`config.mk`:
```
export PLATFORM = asap7
export DESIGN_NAME = des_block_packer
export DESIGN_NICKNAME = d
export VERILOG_FILES = /design/src/rtl/des_block_packer.sv
export SDC_FILE = /design/constraint.sdc
export NUM_CORES = 1
export LEC_CHECK = 0
export CAP_MARGIN = 20
export CELL_PAD_IN_SITES_DETAIL_PLACEMENT = 1
export CELL_PAD_IN_SITES_GLOBAL_PLACEMENT = 2
export CORE_ASPECT_RATIO = 1.5
export CORE_MARGIN = 1.2
export CORE_UTILIZATION = 44
export CORNER = BC
export CTS_BUF_LIST = BUFx4_ASAP7_75t_R BUFx8_ASAP7_75t_R
export CTS_CLUSTER_SIZE = 14
export DETAILED_ROUTE_END_ITERATION = 10
export DONT_BUFFER_PORTS = 1
export GPL_TIMING_DRIVEN = 0
export MAX_ROUTING_LAYER = M5
export PLACE_DENSITY = 0.92
export SETUP_SLACK_MARGIN = 5.0
export SYNTH_ARGS = -nofsm -noshare
export SYNTH_HDL_FRONTEND = slang
export SYNTH_SLANG_ARGS = --single-unit
export TNS_END_PERCENT = 100
```
`constraint.sdc`:
```
# times in ps, capacitances in fF
create_clock -name clk -period 620 [get_ports clk]
set_clock_uncertainty 10 [all_clocks]
set_input_delay 93 -clock clk [delete_from_list [all_inputs] [get_ports clk]]
set_output_delay 93 -clock clk [all_outputs]
set_load 2 [all_outputs]
```
`src/rtl/des_block_packer.sv`:
```
// Packs an 8-bit byte stream into 64-bit DES blocks (bit 1 = MSB), padding a short final block.
// Latency: last byte at edge N -> m_valid from N+1; a second block waits in asm_q and stalls s_ready.
module des_block_packer #(
  parameter logic [7:0] PAD_BYTE  = 8'h00,
  parameter bit         MSB_FIRST = 1'b1
) (
  input  logic        clk,
  input  logic        rst,
  input  logic [7:0]  s_data,
  input  logic        s_valid,
  output logic        s_ready,
  input  logic        s_last,
  output logic [1:64] m_data,
  output logic        m_valid,
  input  logic        m_ready,
  output logic        m_padded
);

  logic [2:0]  cnt_q;
  logic [63:0] asm_q;
  logic        pad_q;
  logic        pending_q;
  logic [63:0] out_q;
  logic        out_pad_q;
  logic        vld_q;

  logic [63:0] blk;
  logic        accept;
  logic        complete;
  logic        out_free;
  logic        blk_padded;

  // Bit offset (in a [63:0] view) of the low bit of byte slot k.
  function automatic int slot_lo(input int k);
    return MSB_FIRST ? (56 - 8 * k) : (8 * k);
  endfunction

  assign s_ready    = !rst && !pending_q;
  assign accept     = s_valid && s_ready;
  assign complete   = accept && ((cnt_q == 3'd7) || s_last);
  assign out_free   = !vld_q || m_ready;
  assign blk_padded = s_last && (cnt_q != 3'd7);

  // Current assembly with the incoming byte merged and, on s_last, the tail padded.
  always_comb begin
    blk = asm_q;
    blk[slot_lo(int'(cnt_q)) +: 8] = s_data;
    if (s_last) begin
      for (int k = 0; k < 8; k++) begin
        if (k > int'(cnt_q)) blk[slot_lo(k) +: 8] = PAD_BYTE;
      end
    end
  end

  always_ff @(posedge clk or posedge rst) begin
    if (rst) begin
      cnt_q     <= 3'd0;
      asm_q     <= 64'd0;
      pad_q     <= 1'b0;
      pending_q <= 1'b0;
      out_q     <= 64'd0;
      out_pad_q <= 1'b0;
      vld_q     <= 1'b0;
    end else begin
      if (vld_q && m_ready) vld_q <= 1'b0;

      if (pending_q && out_free) begin
        out_q     <= asm_q;
        out_pad_q <= pad_q;
        vld_q     <= 1'b1;
        pending_q <= 1'b0;
      end

      // accept implies !pending_q, so this never collides with the move above.
      if (accept) begin
        if (complete) begin
          cnt_q <= 3'd0;
          if (out_free) begin
            out_q     <= blk;
            out_pad_q <= blk_padded;
            vld_q     <= 1'b1;
          end else begin
            asm_q     <= blk;
            pad_q     <= blk_padded;
            pending_q <= 1'b1;
          end
        end else begin
          asm_q <= blk;
          cnt_q <= cnt_q + 3'd1;
        end
      end
    end
  end

  assign m_data   = out_q;
  assign m_valid  = vld_q;
  assign m_padded = out_pad_q;

endmodule
```
== Word level (Yosys, flattened, before mapping) ==
Cells that the tools add are included.

* Add/sub/neg operators: 3
* Multiply operators: 0
* Div/mod/pow operators: 0
* $lt $le $gt $ge: 7
* Eq/ne operators: 3
* Shifts and indexed selects: 2
* Mux-type cells: 29
* Bitwise operators: 1
* Reductions and logical operators: 13

{| class="wikitable"
|+ Operators by type and width
! cell !! number
|-
| 64-bit 2-to-1 mux || 6
|-
| 64-bit bitwise mux || 1
|-
| 8-bit by 33-bit variable shift with 64-bit output (first input constant) || 1
|-
| 8-bit by 33-bit indexed part select with 64-bit output || 1
|-
| 56-bit 2-to-1 mux || 1
|-
| 8-bit 2-to-1 mux || 7
|-
| 7-bit negator with 33-bit output || 1
|-
| 1-bit 2-to-1 mux || 13
|-
| 3-bit greater-than comparator (first input constant) || 4
|-
| 6-bit by 6-bit subtractor with 7-bit output (first input constant) || 1
|-
| 2-bit by 3-bit greater-than comparator with 1-bit output (first input constant) || 2
|-
| 1-bit logical AND || 6
|-
| 3-bit by 1-bit adder with 3-bit output (second input constant) || 1
|-
| 3-bit == test (second input constant) || 1
|-
| 1-bit by 3-bit greater-than comparator with 1-bit output (first input constant) || 1
|-
| 1-bit zero test || 3
|-
| 3-bit 2-to-1 mux || 1
|-
| 3-bit inequality test (second input constant) || 1
|-
| 3-bit AND reduction || 1
|-
| 1-bit logical OR || 2
|-
| 2-bit inequality test (second input constant) || 1
|-
| 2-bit AND reduction || 1
|-
| 1-bit NOT || 1
|}

* Register bits: 135
* Latch bits: 0
* Memory bits (writable): 0
* ROM bits: 0
* Output and inout bits: 67
* Word-level logic and storage cells: 65
* Memories kept: 0

== Longest topological paths before layout ==
Gate-level depths: netlist of the first run.

* Depth after elaboration: 9
* Mapped depth: 8
* Gate-level depth less buffers: 5

== Worst setup path before layout of the first run ==
No wires, ideal clock.

* Path type: input -> register
* Start: input port rst
* End: register asm_q[48]
* Setup time: 14.7 ps
* Arrival time: 528.7 ps
* Slack: 66.6 ps
* Stages on the path: 6
* Buffers on the path: 2
* Path through: INVx1 -> AND3x1 -> AND2x4 -> BUFx3 -> BUFx3 -> AO31x2

* Word-level cells in the longest chain between the ends: 6
* Elaborated cells on any way between the ends: 7
* Those cells by class: eq/ne (1); mux (1); reduce/logical (5)

{| class="wikitable"
|+ Ends and longest elaborated chain
! element !! line !! source
|-
| start: declaration || 8 || <nowiki>input logic rst,</nowiki>
|-
| 1-bit zero test (no source line) * || -- ||
|-
| 1-bit logical AND * || 38 || <nowiki>assign s_ready = !rst && !pending_q;</nowiki>
|-
| 1-bit logical AND * || 39 || <nowiki>assign accept = s_valid && s_ready;</nowiki>
|-
| 1-bit logical AND || 40 || <nowiki>assign complete = accept && ((cnt_q == 3'd7) || s_last);</nowiki>
|-
| 2-bit inequality test (no source line) || -- ||
|-
| 2-bit AND reduction (no source line) || -- ||
|-
| end signal: assignment || 83 || <nowiki>asm_q <= blk;</nowiki>
|-
| end signal: assignment || 88 || <nowiki>asm_q <= blk;</nowiki>
|-
| end: declaration || 20 || <nowiki>logic [63:0] asm_q;</nowiki>
|}

Every way passes the cells marked *; elsewhere a longest branch is shown, timed or not.
A chain may end at the register's enable or synchronous reset.

== Worst setup path after layout of the first run ==
* Start: input port rst
* End: output port s_ready

* Word-level cells in the longest chain between the ends: 2

{| class="wikitable"
|+ Ends and longest elaborated chain
! element !! line !! source
|-
| 1-bit zero test (no source line) || -- ||
|-
| 1-bit logical AND || 38 ||
|-
| end: declaration || 11 || <nowiki>output logic s_ready,</nowiki>
|}

Every way passes these cells.

==> results of run 1 <==
-- per-stage QoR --
step / area [µm²] / hold WS [ps]
global placement: 113.2 / 30.55
global route: 117.9 / 28.92
CTS: 117.9 / 30.06
finish: 117.9 / 29.01
detailed placement: 113.8 / 31.16
floorplan: 109.2 / 29.18
-- worst min-delay path by stage --
stage                            end             startpoint  slack, ps  cells past startpoint
2_1_floorplan  asm_q[42]$_DFFE_PP0P_  asm_q[42]$_DFFE_PP0P_         29                      1
3_3_place_gp   asm_q[40]$_DFFE_PP0P_  asm_q[40]$_DFFE_PP0P_         31                      1
3_5_place_dp   asm_q[43]$_DFFE_PP0P_  asm_q[43]$_DFFE_PP0P_         31                      1
4_1_cts        asm_q[57]$_DFFE_PP0P_                    rst         30                      1
5_1_grt        asm_q[60]$_DFFE_PP0P_                    rst         29                      1
6_report       asm_q[60]$_DFFE_PP0P_                    rst         29                      1
-- logic make-up (layout without fill, tap and decap cells) --
| kind of cell | count (synthesis) | count (layout) |
|---|---|---|
| compound gates | 270 | 270 |
| buf+inv | 195 | 228 |
| flops | 135 | 135 |
| simple gates | 124 | 124 |
| other cells | 1 | 135 |
-- synthesized netlist by cell type --
library cell and instances:
NOR2x1 14, AO221x1 17, BUFx3 4, AND3x1 34, AO22x1 8, NAND2x2 1, NOR3x1 2, AND4x1 1
DFFASRHQNx1 135, AOI21x1 9, NOR2x2 1, OA21x2 53, INVx1 138, OR3x1 21, NAND2x1 28, OR2x2 1
BUFx2 48, AND2x2 20, AO32x1 48, AO31x2 8, BUFx6f 5, TIEHIx1 1, AO21x1 100, OAI21x1 10
OAI22x1 1, AO222x2 16, AND2x4 1
-- placed cells by master, fill, tap and decap left out, drive strengths merged --
cell,netlist,final
INV,138,151
DFFASRHQN,135,135
TIEHI,1,135
AO21,100,100
BUF,57,77
OA21,53,53
AO32,48,48
AND3,34,34
NAND2,29,29
OR3,21,21
AND2,21,21
AO221,17,17
AO222,16,16
NOR2,15,15
OAI21,10,10
AOI21,9,9
AO22,8,8
AO31,8,8
NOR3,2,2
OAI22,1,1
OR2,1,1
AND4,1,1
-- where the power goes --
part / internal, mW / leakage [nW] / total [mW] / switching (mW)
Clock: 0.139 / 3.35 / 0.273 / 0.134
Combinational: 0.172 / 32.9 / 0.395 / 0.224
Sequential: 0.411 / 15.2 / 0.449 / 0.0381
Total: 0.721 / 51.4 / 1.12 / 0.396
-- layout make-up --
type	count	area, µm²
multi-input cells	394	41.49
fillers	1574	110.1
flip-flops and latches	135	51.18
inverters	138	6.065
well taps	136	3.966
clock inverters	13	0.9914
clock buffers	18	3.076
tie cells	135	5.905
plain buffers	57	4.578
repair buffers	2	0.6415
-- state kept, by name, summed over array words and instances, names as in the netlist --
name,count
asm_q,64
m_data,64
cnt_q,3
m_padded,1
m_valid,1
pad_q,1
pending_q,1
-- metal layers --
layer	global-route usage (%)	wire (µm)	vias to the layer above
M3	23.20	1432	434
M1	-	-	2688
M6	-	0	0
M5	2.548	89	0
M4	2.775	226	67
M2	20.72	890	4437
M7	-	0	-
==> reports/metrics.yaml, run 1 <==
synth_top_area_share_pct: 49.53
synth_compound_area_share_pct: 29.34
cts_setup_buffers: 0
first_pass_iters: 4
critPathRequiredTime_ps: 517
synthesis.area_um2: 103.3
outcome: "finished, final reports clean"
max_stage_delay_ps: 34
hold_buffers: 0
grt_pass1_wl_um: 4024
reg2reg_from: "m_valid$_DFF_PP0_"
design_power_total_mw: 1.118
num_vias: 7626
cp.depth: 3
grt_max_degree: 52
ys_seq_area_share_pct: 49.53
worst_path_max_delay_cell: "INVx3"
synth_comb_area_leader: "compound AO/OA/AOI/OAI gates"
synth_xor_area_share_pct: 0
finalHoldViolations: 0
arrival_ps: 214
clk_pin_slew_ps: 12
p_per_area_nw_per_um2: 9481
numCtsBuffers: 17
pre_cts_slack_ps: 285.9
post-dp-hpwl_um: 1844
criticalPathCategory: "primary input to output port"
wl_per_cell_um: 2.565
die-area_um2: 315.7
syn_area_per_cell_um2: 0.1425
pin_count: 80
grt-ovfl-total: 0
tightest_slew_ps: 117.0
coreArea_um2: 228.0
grt_usage_pct: 13.29
p_leak_nw: 51.44
ys_types: 27
die_h_um: 21.17
path_buf_inv: 2
antenna_cells_inserted: 0
rows: 68
synth_top_area_cell: "DFFASRHQNx1"
syn_inst: 725
synthTopCellsByArea: "DFFASRHQNx1 50%, AO21x1 8.5%, INVx1 5.8%"
dp_cells: 997
cts_tree: "built"
ctsResizeCount: 0
fin_util_pct: 51.70
synthAdderAreaFrac_pct: 0
worstSetupEndpointType: "output port"
portBuffers: 0
fin_cells: 1028
setup_viol_count_final: 0
fmax_mhz: 3151
grt_pass1_vias: 7104
crit_chain: "INVx3 -> BUFx16f -> AND2x2"
finalWorstSetupSlack_ps: 302.6
drt_iter0_drc: 197
yosys_warnings: 1
cts.sinks: 135
max_slew_margin_pct: 63.44
antenna_left: 0
reg2reg_slack_ps: 365
nNetsFinal: 893
wl_um: 2637
peakVddDrop_mv: 2.240
rsz0062_at_grt: "false"
via_per_inst: 7.418
reg2reg_to: "m_data[61]$_DFF_PP0_"
cp_top_family: "buffers and inverters"
cts_buffer_depth: 2
insertion_delay_ps: 59
drc_errors: 0
setup_tns_ps: 0
die_w_um: 14.91
gp_congestion: 0.6286
path_max_fanout: 51
htree_num_levels: 4
area_delta_synth_final_pct: 14.10
min_period_over_period_pct: 51.19
drive_above_1_share_pct: 21.52
endpoint: "s_ready"
cts-root-buf: "BUFx4"
start_kind: "primary input"
finalCriticalPeriod_ps: 317.4
initial_core_util_pct: 45.31
slew_violations: 0
reg2reg_depth: 7
synth_seq_cells: 135
crit_start: "rst"
synth-simple-area-share_pct: 10.82
worstHoldPathType: "primary input to async pin"
drv_cap: 0
Power figures use the tool's default switching activity.
==> run 2, diff against run 1 <==
ABC_AREA = 1   (was not set)
PLACE_DENSITY = 0.93   (was 0.92)
clock period = 300 ps   (was 620 ps; I/O delays follow)
==> run 2 against run 1 <==
Sequential power rose by 130%. Critical endpoint is now m_data[19]$_DFF_PP0_. Non-clock buffer count grew 21. Largest power group is now combinational cells. Area after synthesis grew 28%. Register-to-register slack worse by 310 ps. Critical path depth rose by 5. Power up 140%.
==> reports/metrics.yaml, run 2 <==
portBuffers: 0  # unchanged
path_max_fanout: 10  # -80%
grt-busiest-layer: "M3"
numCtsBuffers: 17  # unchanged
synth_seq_cells: 135  # unchanged
antenna_cells_inserted: 0  # unchanged
worstHoldPathType: "primary input to async pin"
initial_core_util_pct: 44.51  # -0.80 points
synth_top_area_cell: "DFFASRHQNx1"
grt_use_m3_pct: 22.97  # -0.24 points
ys_types: 25  # -7.4%
tightest_slew_ps: 125.9  # +8.879 ps
worstSetupEndpointType: "flop"
max_slew_margin_pct: 60.66  # -2.8 points
coreArea_um2: 296.8  # +30%
finalCriticalPeriod_ps: 248.6
setup_viol_count_final: 0  # unchanged
grt_pass1_vias: 8725  # +23%
htree_num_levels: 4  # unchanged
synth_most_common_cell: "OAI21x1"
num_vias: 8916  # +17%
m2_usage_pct: 19.89  # -0.82 points
grt-ovfl-total: 0  # unchanged
die_h_um: 23.62  # +12%
cts-root-buf: "BUFx4"
synth_top_area_share_pct: 38.73  # -11 points
synthAdderAreaFrac_pct: 0  # unchanged
routed-wl-m3_um: 1741  # +22%
rows: 78  # +15%
pin_count: 80  # unchanged
via_per_inst: 6.674  # -10%
syn_inst: 1006  # +39%
ctsResizeCount: 0  # unchanged
ys_seq_area_share_pct: 38.73  # -11 points
fin_util_pct: 49.86  # -1.8 points
layout_common_cells: "187 x OAI21x1, 172 x NOR2x1, 151 x NAND2x1"
rsz0062_at_grt: "false"
synth_xor_area_share_pct: 0  # unchanged
synthesis.area_um2: 132.1  # +28%
fmax_mhz: 4022
m2_length_um: 1087  # +22%
grt_pass1_wl_um: 4799  # +19%
drive_above_1_share_pct: 16.61  # -4.9 points
critPathRequiredTime_ps: 335  # -182 ps
start_kind: "flop"
arrival_ps: 283  # +69 ps
min_period_over_period_pct: 82.88
layout_commonest_cell: "OAI21x1"
dr_wl_m4_um: 200  # -12%
clk_pin_slew_ps: 14  # about the same
insertion_delay_ps: 61  # +2 ps
drv_cap: 0  # unchanged
grt_max_degree: 56  # +7.7%
die_w_um: 16.55  # +11%
synth_compound_area_share_pct: 25.13  # -4.2 points
post-dp-hpwl_um: 2306  # +25%
syn_area_per_cell_um2: 0.1313  # -7.8%
area_delta_synth_final_pct: 12.01
synth_common_cells: "187 x OAI21x1, 172 x NOR2x1, 151 x NAND2x1"
cts_tree: "built"
synth-simple-area-share_pct: 27.46  # +17 points
m4_usage_pct: 2.269  # -0.51 points
outcome: "finished, final reports clean"
nNetsFinal: 1180  # +32%
yosys_warnings: 1  # unchanged
synthTopCellsByArea: "DFFASRHQNx1 39%, OAI21x1 17%, NOR2x1 11%"
synthArstFlopShare_pct: 100.0  # unchanged
setup_tns_ps: 0  # unchanged
slew_violations: 0  # unchanged
finalHoldViolations: 0  # unchanged
die-area_um2: 390.9  # +24%
peakVddDrop_mv: 4.656  # +110%
grt_usage_pct: 12.88  # -0.41 points
criticalPathCategory: "flop to flop"
p_per_area_nw_per_um2: 18430  # +94%
gp_congestion: 0.6186  # -1.6%
cts_buffer_depth: 2  # unchanged
synth_comb_area_leader: "simple AND/OR/NAND/NOR gates"
p_leak_nw: 69.37  # +35%
drc_errors: 0  # unchanged
drt_iter0_drc: 83  # -58%
ys.flop_type: "DFFASRHQNx1"
wl_um: 3099  # +18%
first_pass_iters: 4  # unchanged
antenna_left: 0  # unchanged
wl_per_cell_um: 2.320  # -9.6%
cts.sinks: 135  # unchanged
run 2: cell types whose count changed in the layout (fill, tap and decap cells not counted), moves of 34 or more:
cell,before,now
AND3x1,34,0
AO21x1,100,24
AO32x1,48,0
NAND2x1,28,151
NOR2x1,14,172
OAI21x1,10,187
run 2: final cells by class:
type / instances / area [µm²]
fillers: 2096 / 148.8
multi-input cells: 679 / 69.47
flip-flops and latches: 135 / 51.18
plain buffers: 72 / 6.109
tie cells: 135 / 5.905
inverters: 119 / 5.351
well taps: 156 / 4.549
clock buffers: 20 / 3.426
repair buffers: 8 / 1.079
clock inverters: 12 / 0.9185
run 2: cell families after synthesis:
kind of cell / Yosys count
buffers and inverters: 191
other: 1
AO/OA/AOI/OAI: 297
flip-flops: 135
AND/OR/NAND/NOR: 382
run 2: timing repair:
item,4_1_cts,5_1_grt
hold endpoints to repair,37,0
hold buffers,6,0
setup buffers,0,0
run 2: critical path, stage by stage, from the launching register on:
cell         delay [ps]
DFFASRHQNx1          48
INVx2                16
NOR2x1               17
NAND2x1              21
NOR2x1               19
NAND2x1              28
BUFx2                39
NOR2x1               18
OAI21x1              11
run 2: metrics by stage:
step	instance area [µm²]	instances	hold WS, ps	setup WS (ps)	total power, mW
floorplan	138.0	1140	36.91	90.45	2.018
global placement	142.5	1296	37.70	59.18	2.126
detailed placement	143.2	1298	37.96	58.04	2.144
CTS	148.0	1336	4.509	53.64	2.742
global route	148.0	1336	4.812	45.56	2.827
finish	148.0	1336	6.681	51.37	2.727
run 2: power by group:
part           internal, mW  leakage (nW)  total, mW  switching, mW
combinational         0.382          49.8       1.10          0.721
sequential            0.889          16.0       1.02          0.134
clock                 0.315          3.60      0.601          0.286
run 2: final timing paths:
check / start / to / slack, ps / cells after the start
hold reg to reg: asm_q[53]$_DFFE_PP0P_ / asm_q[53]$_DFFE_PP0P_ / 39 / 2
min in group clk: m_ready / m_valid$_DFF_PP0_ / 7 / 4
setup reg to reg: pending_q$_DFF_PP0_ / m_data[19]$_DFF_PP0_ / 51 / 8
hold / removal: rst / asm_q[58]$_DFFE_PP0P_ / 7 / 4
max in group asynchronous: rst / m_data[63]$_DFF_PP0_ / 212 / 4
setup / recovery: pending_q$_DFF_PP0_ / m_data[19]$_DFF_PP0_ / 51 / 8
run 2: routing by layer:
layer | vias to the layer above | share of wire [%]
M5 | 0 | 2.3
M3 | 376 | 56
M6 | 0 | 0
M4 | 65 | 6.5
M1 | 3356 | -
M7 | - | 0
M2 | 5119 | 35
==> run 3, diff against run 2 <==
ABC_AREA = 0   (was 1)
CORE_UTILIZATION = 40   (was 44)
PLACE_DENSITY = 0.89   (was 0.93)
clock period = 200 ps   (was 300 ps; I/O delays follow)
==> run 3 against run 2 <==
Final area decreased by 13%. The run now ends with negative setup slack unresolved. Routed wire length decreased by 10%. Critical path depth unchanged. Setup slack got worse by 76 ps. Cell count decreased by 17%. Highest routed layer unchanged. Clock-buffer cell count unchanged. Critical endpoint is now m_data[64]$_DFF_PP0_.
==> reports/metrics.yaml, run 3 (synthesized netlist as in run 1, its figures left out) <==
clk_pin_slew_ps: 14  # about the same
cts-root-buf: "BUFx4"
portBuffers: 0  # unchanged
drc_errors: 0  # unchanged
die-area_um2: 342.8  # -12%
grt_pass1_wl_um: 4172  # -13%
coreArea_um2: 254.0  # -14%
outcome: "finished with violations"
peakVddDrop_mv: 6.716  # +44%
min_from: "s_valid"
m2_length_um: 943  # -13%
max_slew_margin_pct: 48.83  # -12 points
dr_wl_m4_um: 203  # +1.5%
grt_usage_pct: 12.88  # about the same
gp_congestion: 0.6107  # -1.3%
layout_common_cells: "135 x INVx1, 135 x DFFASRHQNx1, 135 x TIEHIx1"
pre_cts_slack_ps: -37.02  # -95.06 ps
area_delta_synth_final_pct: 25.27
start_kind: "flop"
crit_start: "cnt_q[1]$_DFFE_PP0P_"
slew_violations: 0  # unchanged
finalWorstSetupSlack_ps: -25.03  # -76.40 ps
initial_core_util_pct: 40.67  # -3.8 points
worstSetupEndpointType: "flop"
htree_num_levels: 4  # unchanged
rows: 72  # -7.7%
wl_per_cell_um: 2.528  # +9.0%
finalCriticalPeriod_ps: 225.0  # -23.60 ps
cts.sinks: 135  # unchanged
setup_viol_count_final: 129  # +129
drive_above_1_share_pct: 28.88  # +12 points
fmax_mhz: 4444  # +10%
die_w_um: 15.52  # -6.2%
grt-ovfl-total: 0  # unchanged
reg2reg_from: "cnt_q[1]$_DFFE_PP0P_"
critPathRequiredTime_ps: 244  # -91 ps
routed-wl-m3_um: 1542  # -11%
tightest_slew_ps: 163.7  # +37.86 ps
finalHoldViolations: 0  # unchanged
worstHoldPathType: "primary input to flop"
first_pass_iters: 4  # unchanged
arrival_ps: 269  # -15 ps
cts_tree: "built"
antenna_left: 0  # unchanged
die_h_um: 22.09  # -6.5%
rsz0062_at_grt: "true"
num_vias: 7899  # -11%
drt_iter0_drc: 217  # +160%
post-dp-hpwl_um: 1824  # -21%
nNetsFinal: 959  # -19%
violations: "negative setup slack"
via_per_inst: 7.161  # +7.3%
min_period_over_period_pct: 112.5  # +30 points
p_per_area_nw_per_um2: 28100  # +52%
path_max_fanout: 7  # -3
setup_tns_ps: -2302  # -2302 ps
top_layer_used: "M5"
criticalPathCategory: "flop to flop"
grt_max_degree: 136  # +140%
insertion_delay_ps: 60  # about the same
numCtsBuffers: 17  # unchanged
p_leak_nw: 66.13  # -4.7%
pin_count: 80  # unchanged
antenna_cells_inserted: 0  # unchanged
cts_buffer_depth: 2  # unchanged
wl_um: 2788  # -10%
grt_pass1_vias: 7315  # -16%
drv_cap: 0  # unchanged
==> run 3: per-stage QoR <==
stage	cells	utilization [%]	area (µm²)	hold slack, ps	power (mW)
after global routing	1103	50.95	129.4	3.007	3.758
after CTS	1089	50.01	127.0	1.054	3.624
after detailed placement	1003	45.14	114.7	24.68	2.646
after global placement	1003	45.14	114.7	23.78	2.628
after floorplan	859	-	110.5	18.14	2.495
final	1103	50.95	129.4	6.487	3.637
==> run 3: area by class of cell <==
cell class / count / area, µm²
tap: 144 / 4.199
clock inverter: 12 / 0.9331
tie: 135 / 5.905
clock buffer: 20 / 3.353
timing repair buffer: 71 / 8.077
inverter: 138 / 6.459
sequential: 135 / 51.18
fill: 1693 / 124.6
buffer: 54 / 6.415
multi-input combinational: 394 / 42.92
==> run 3: report_power, final <==
part	internal, mW	switching, mW
Combinational	0.624	0.738
Sequential	1.28	0.118
Clock	0.462	0.420
==> run 3: layer usage <==
layer / vias to the layer above / GRT usage, %
M5: 0 / 2.976
M1: 2820 / -
M7: - / -
M4: 72 / 2.563
M3: 416 / 22.60
M2: 4591 / 19.65
M6: 0 / -
==> run 3: timing repair <==
item	CTS	global route
setup buffers	32	12
hold buffers	16	1
endpoints found under the hold margin	157	13
cloned	8	5
endpoints found under the setup margin	129	129
pin swaps	20	12
==> run 3: path summary, 6_finish.rpt <==
path	to	slack [ps]	cells past startpoint
hold reg to reg	asm_q[43]$_DFFE_PP0P_	31	1
setup reg to reg	m_data[64]$_DFF_PP0_	-25	8
hold / removal	cnt_q[2]$_DFFE_PP0P_	6	4
max in group asynchronous	m_data[60]$_DFF_PP0_	104	4
setup / recovery	m_data[64]$_DFF_PP0_	-25	8
min in group asynchronous	asm_q[63]$_DFFE_PP0P_	21	4
==> run 3: worst max-delay path, cell delays in order, from the launching register on <==
cell	delay (ps)
DFFASRHQNx1	46
BUFx6f	17
OR3x1	23
AO21x1	18
BUFx6f	15
OA21x2	22
BUFx6f	20
BUFx4	24
AO221x1	20
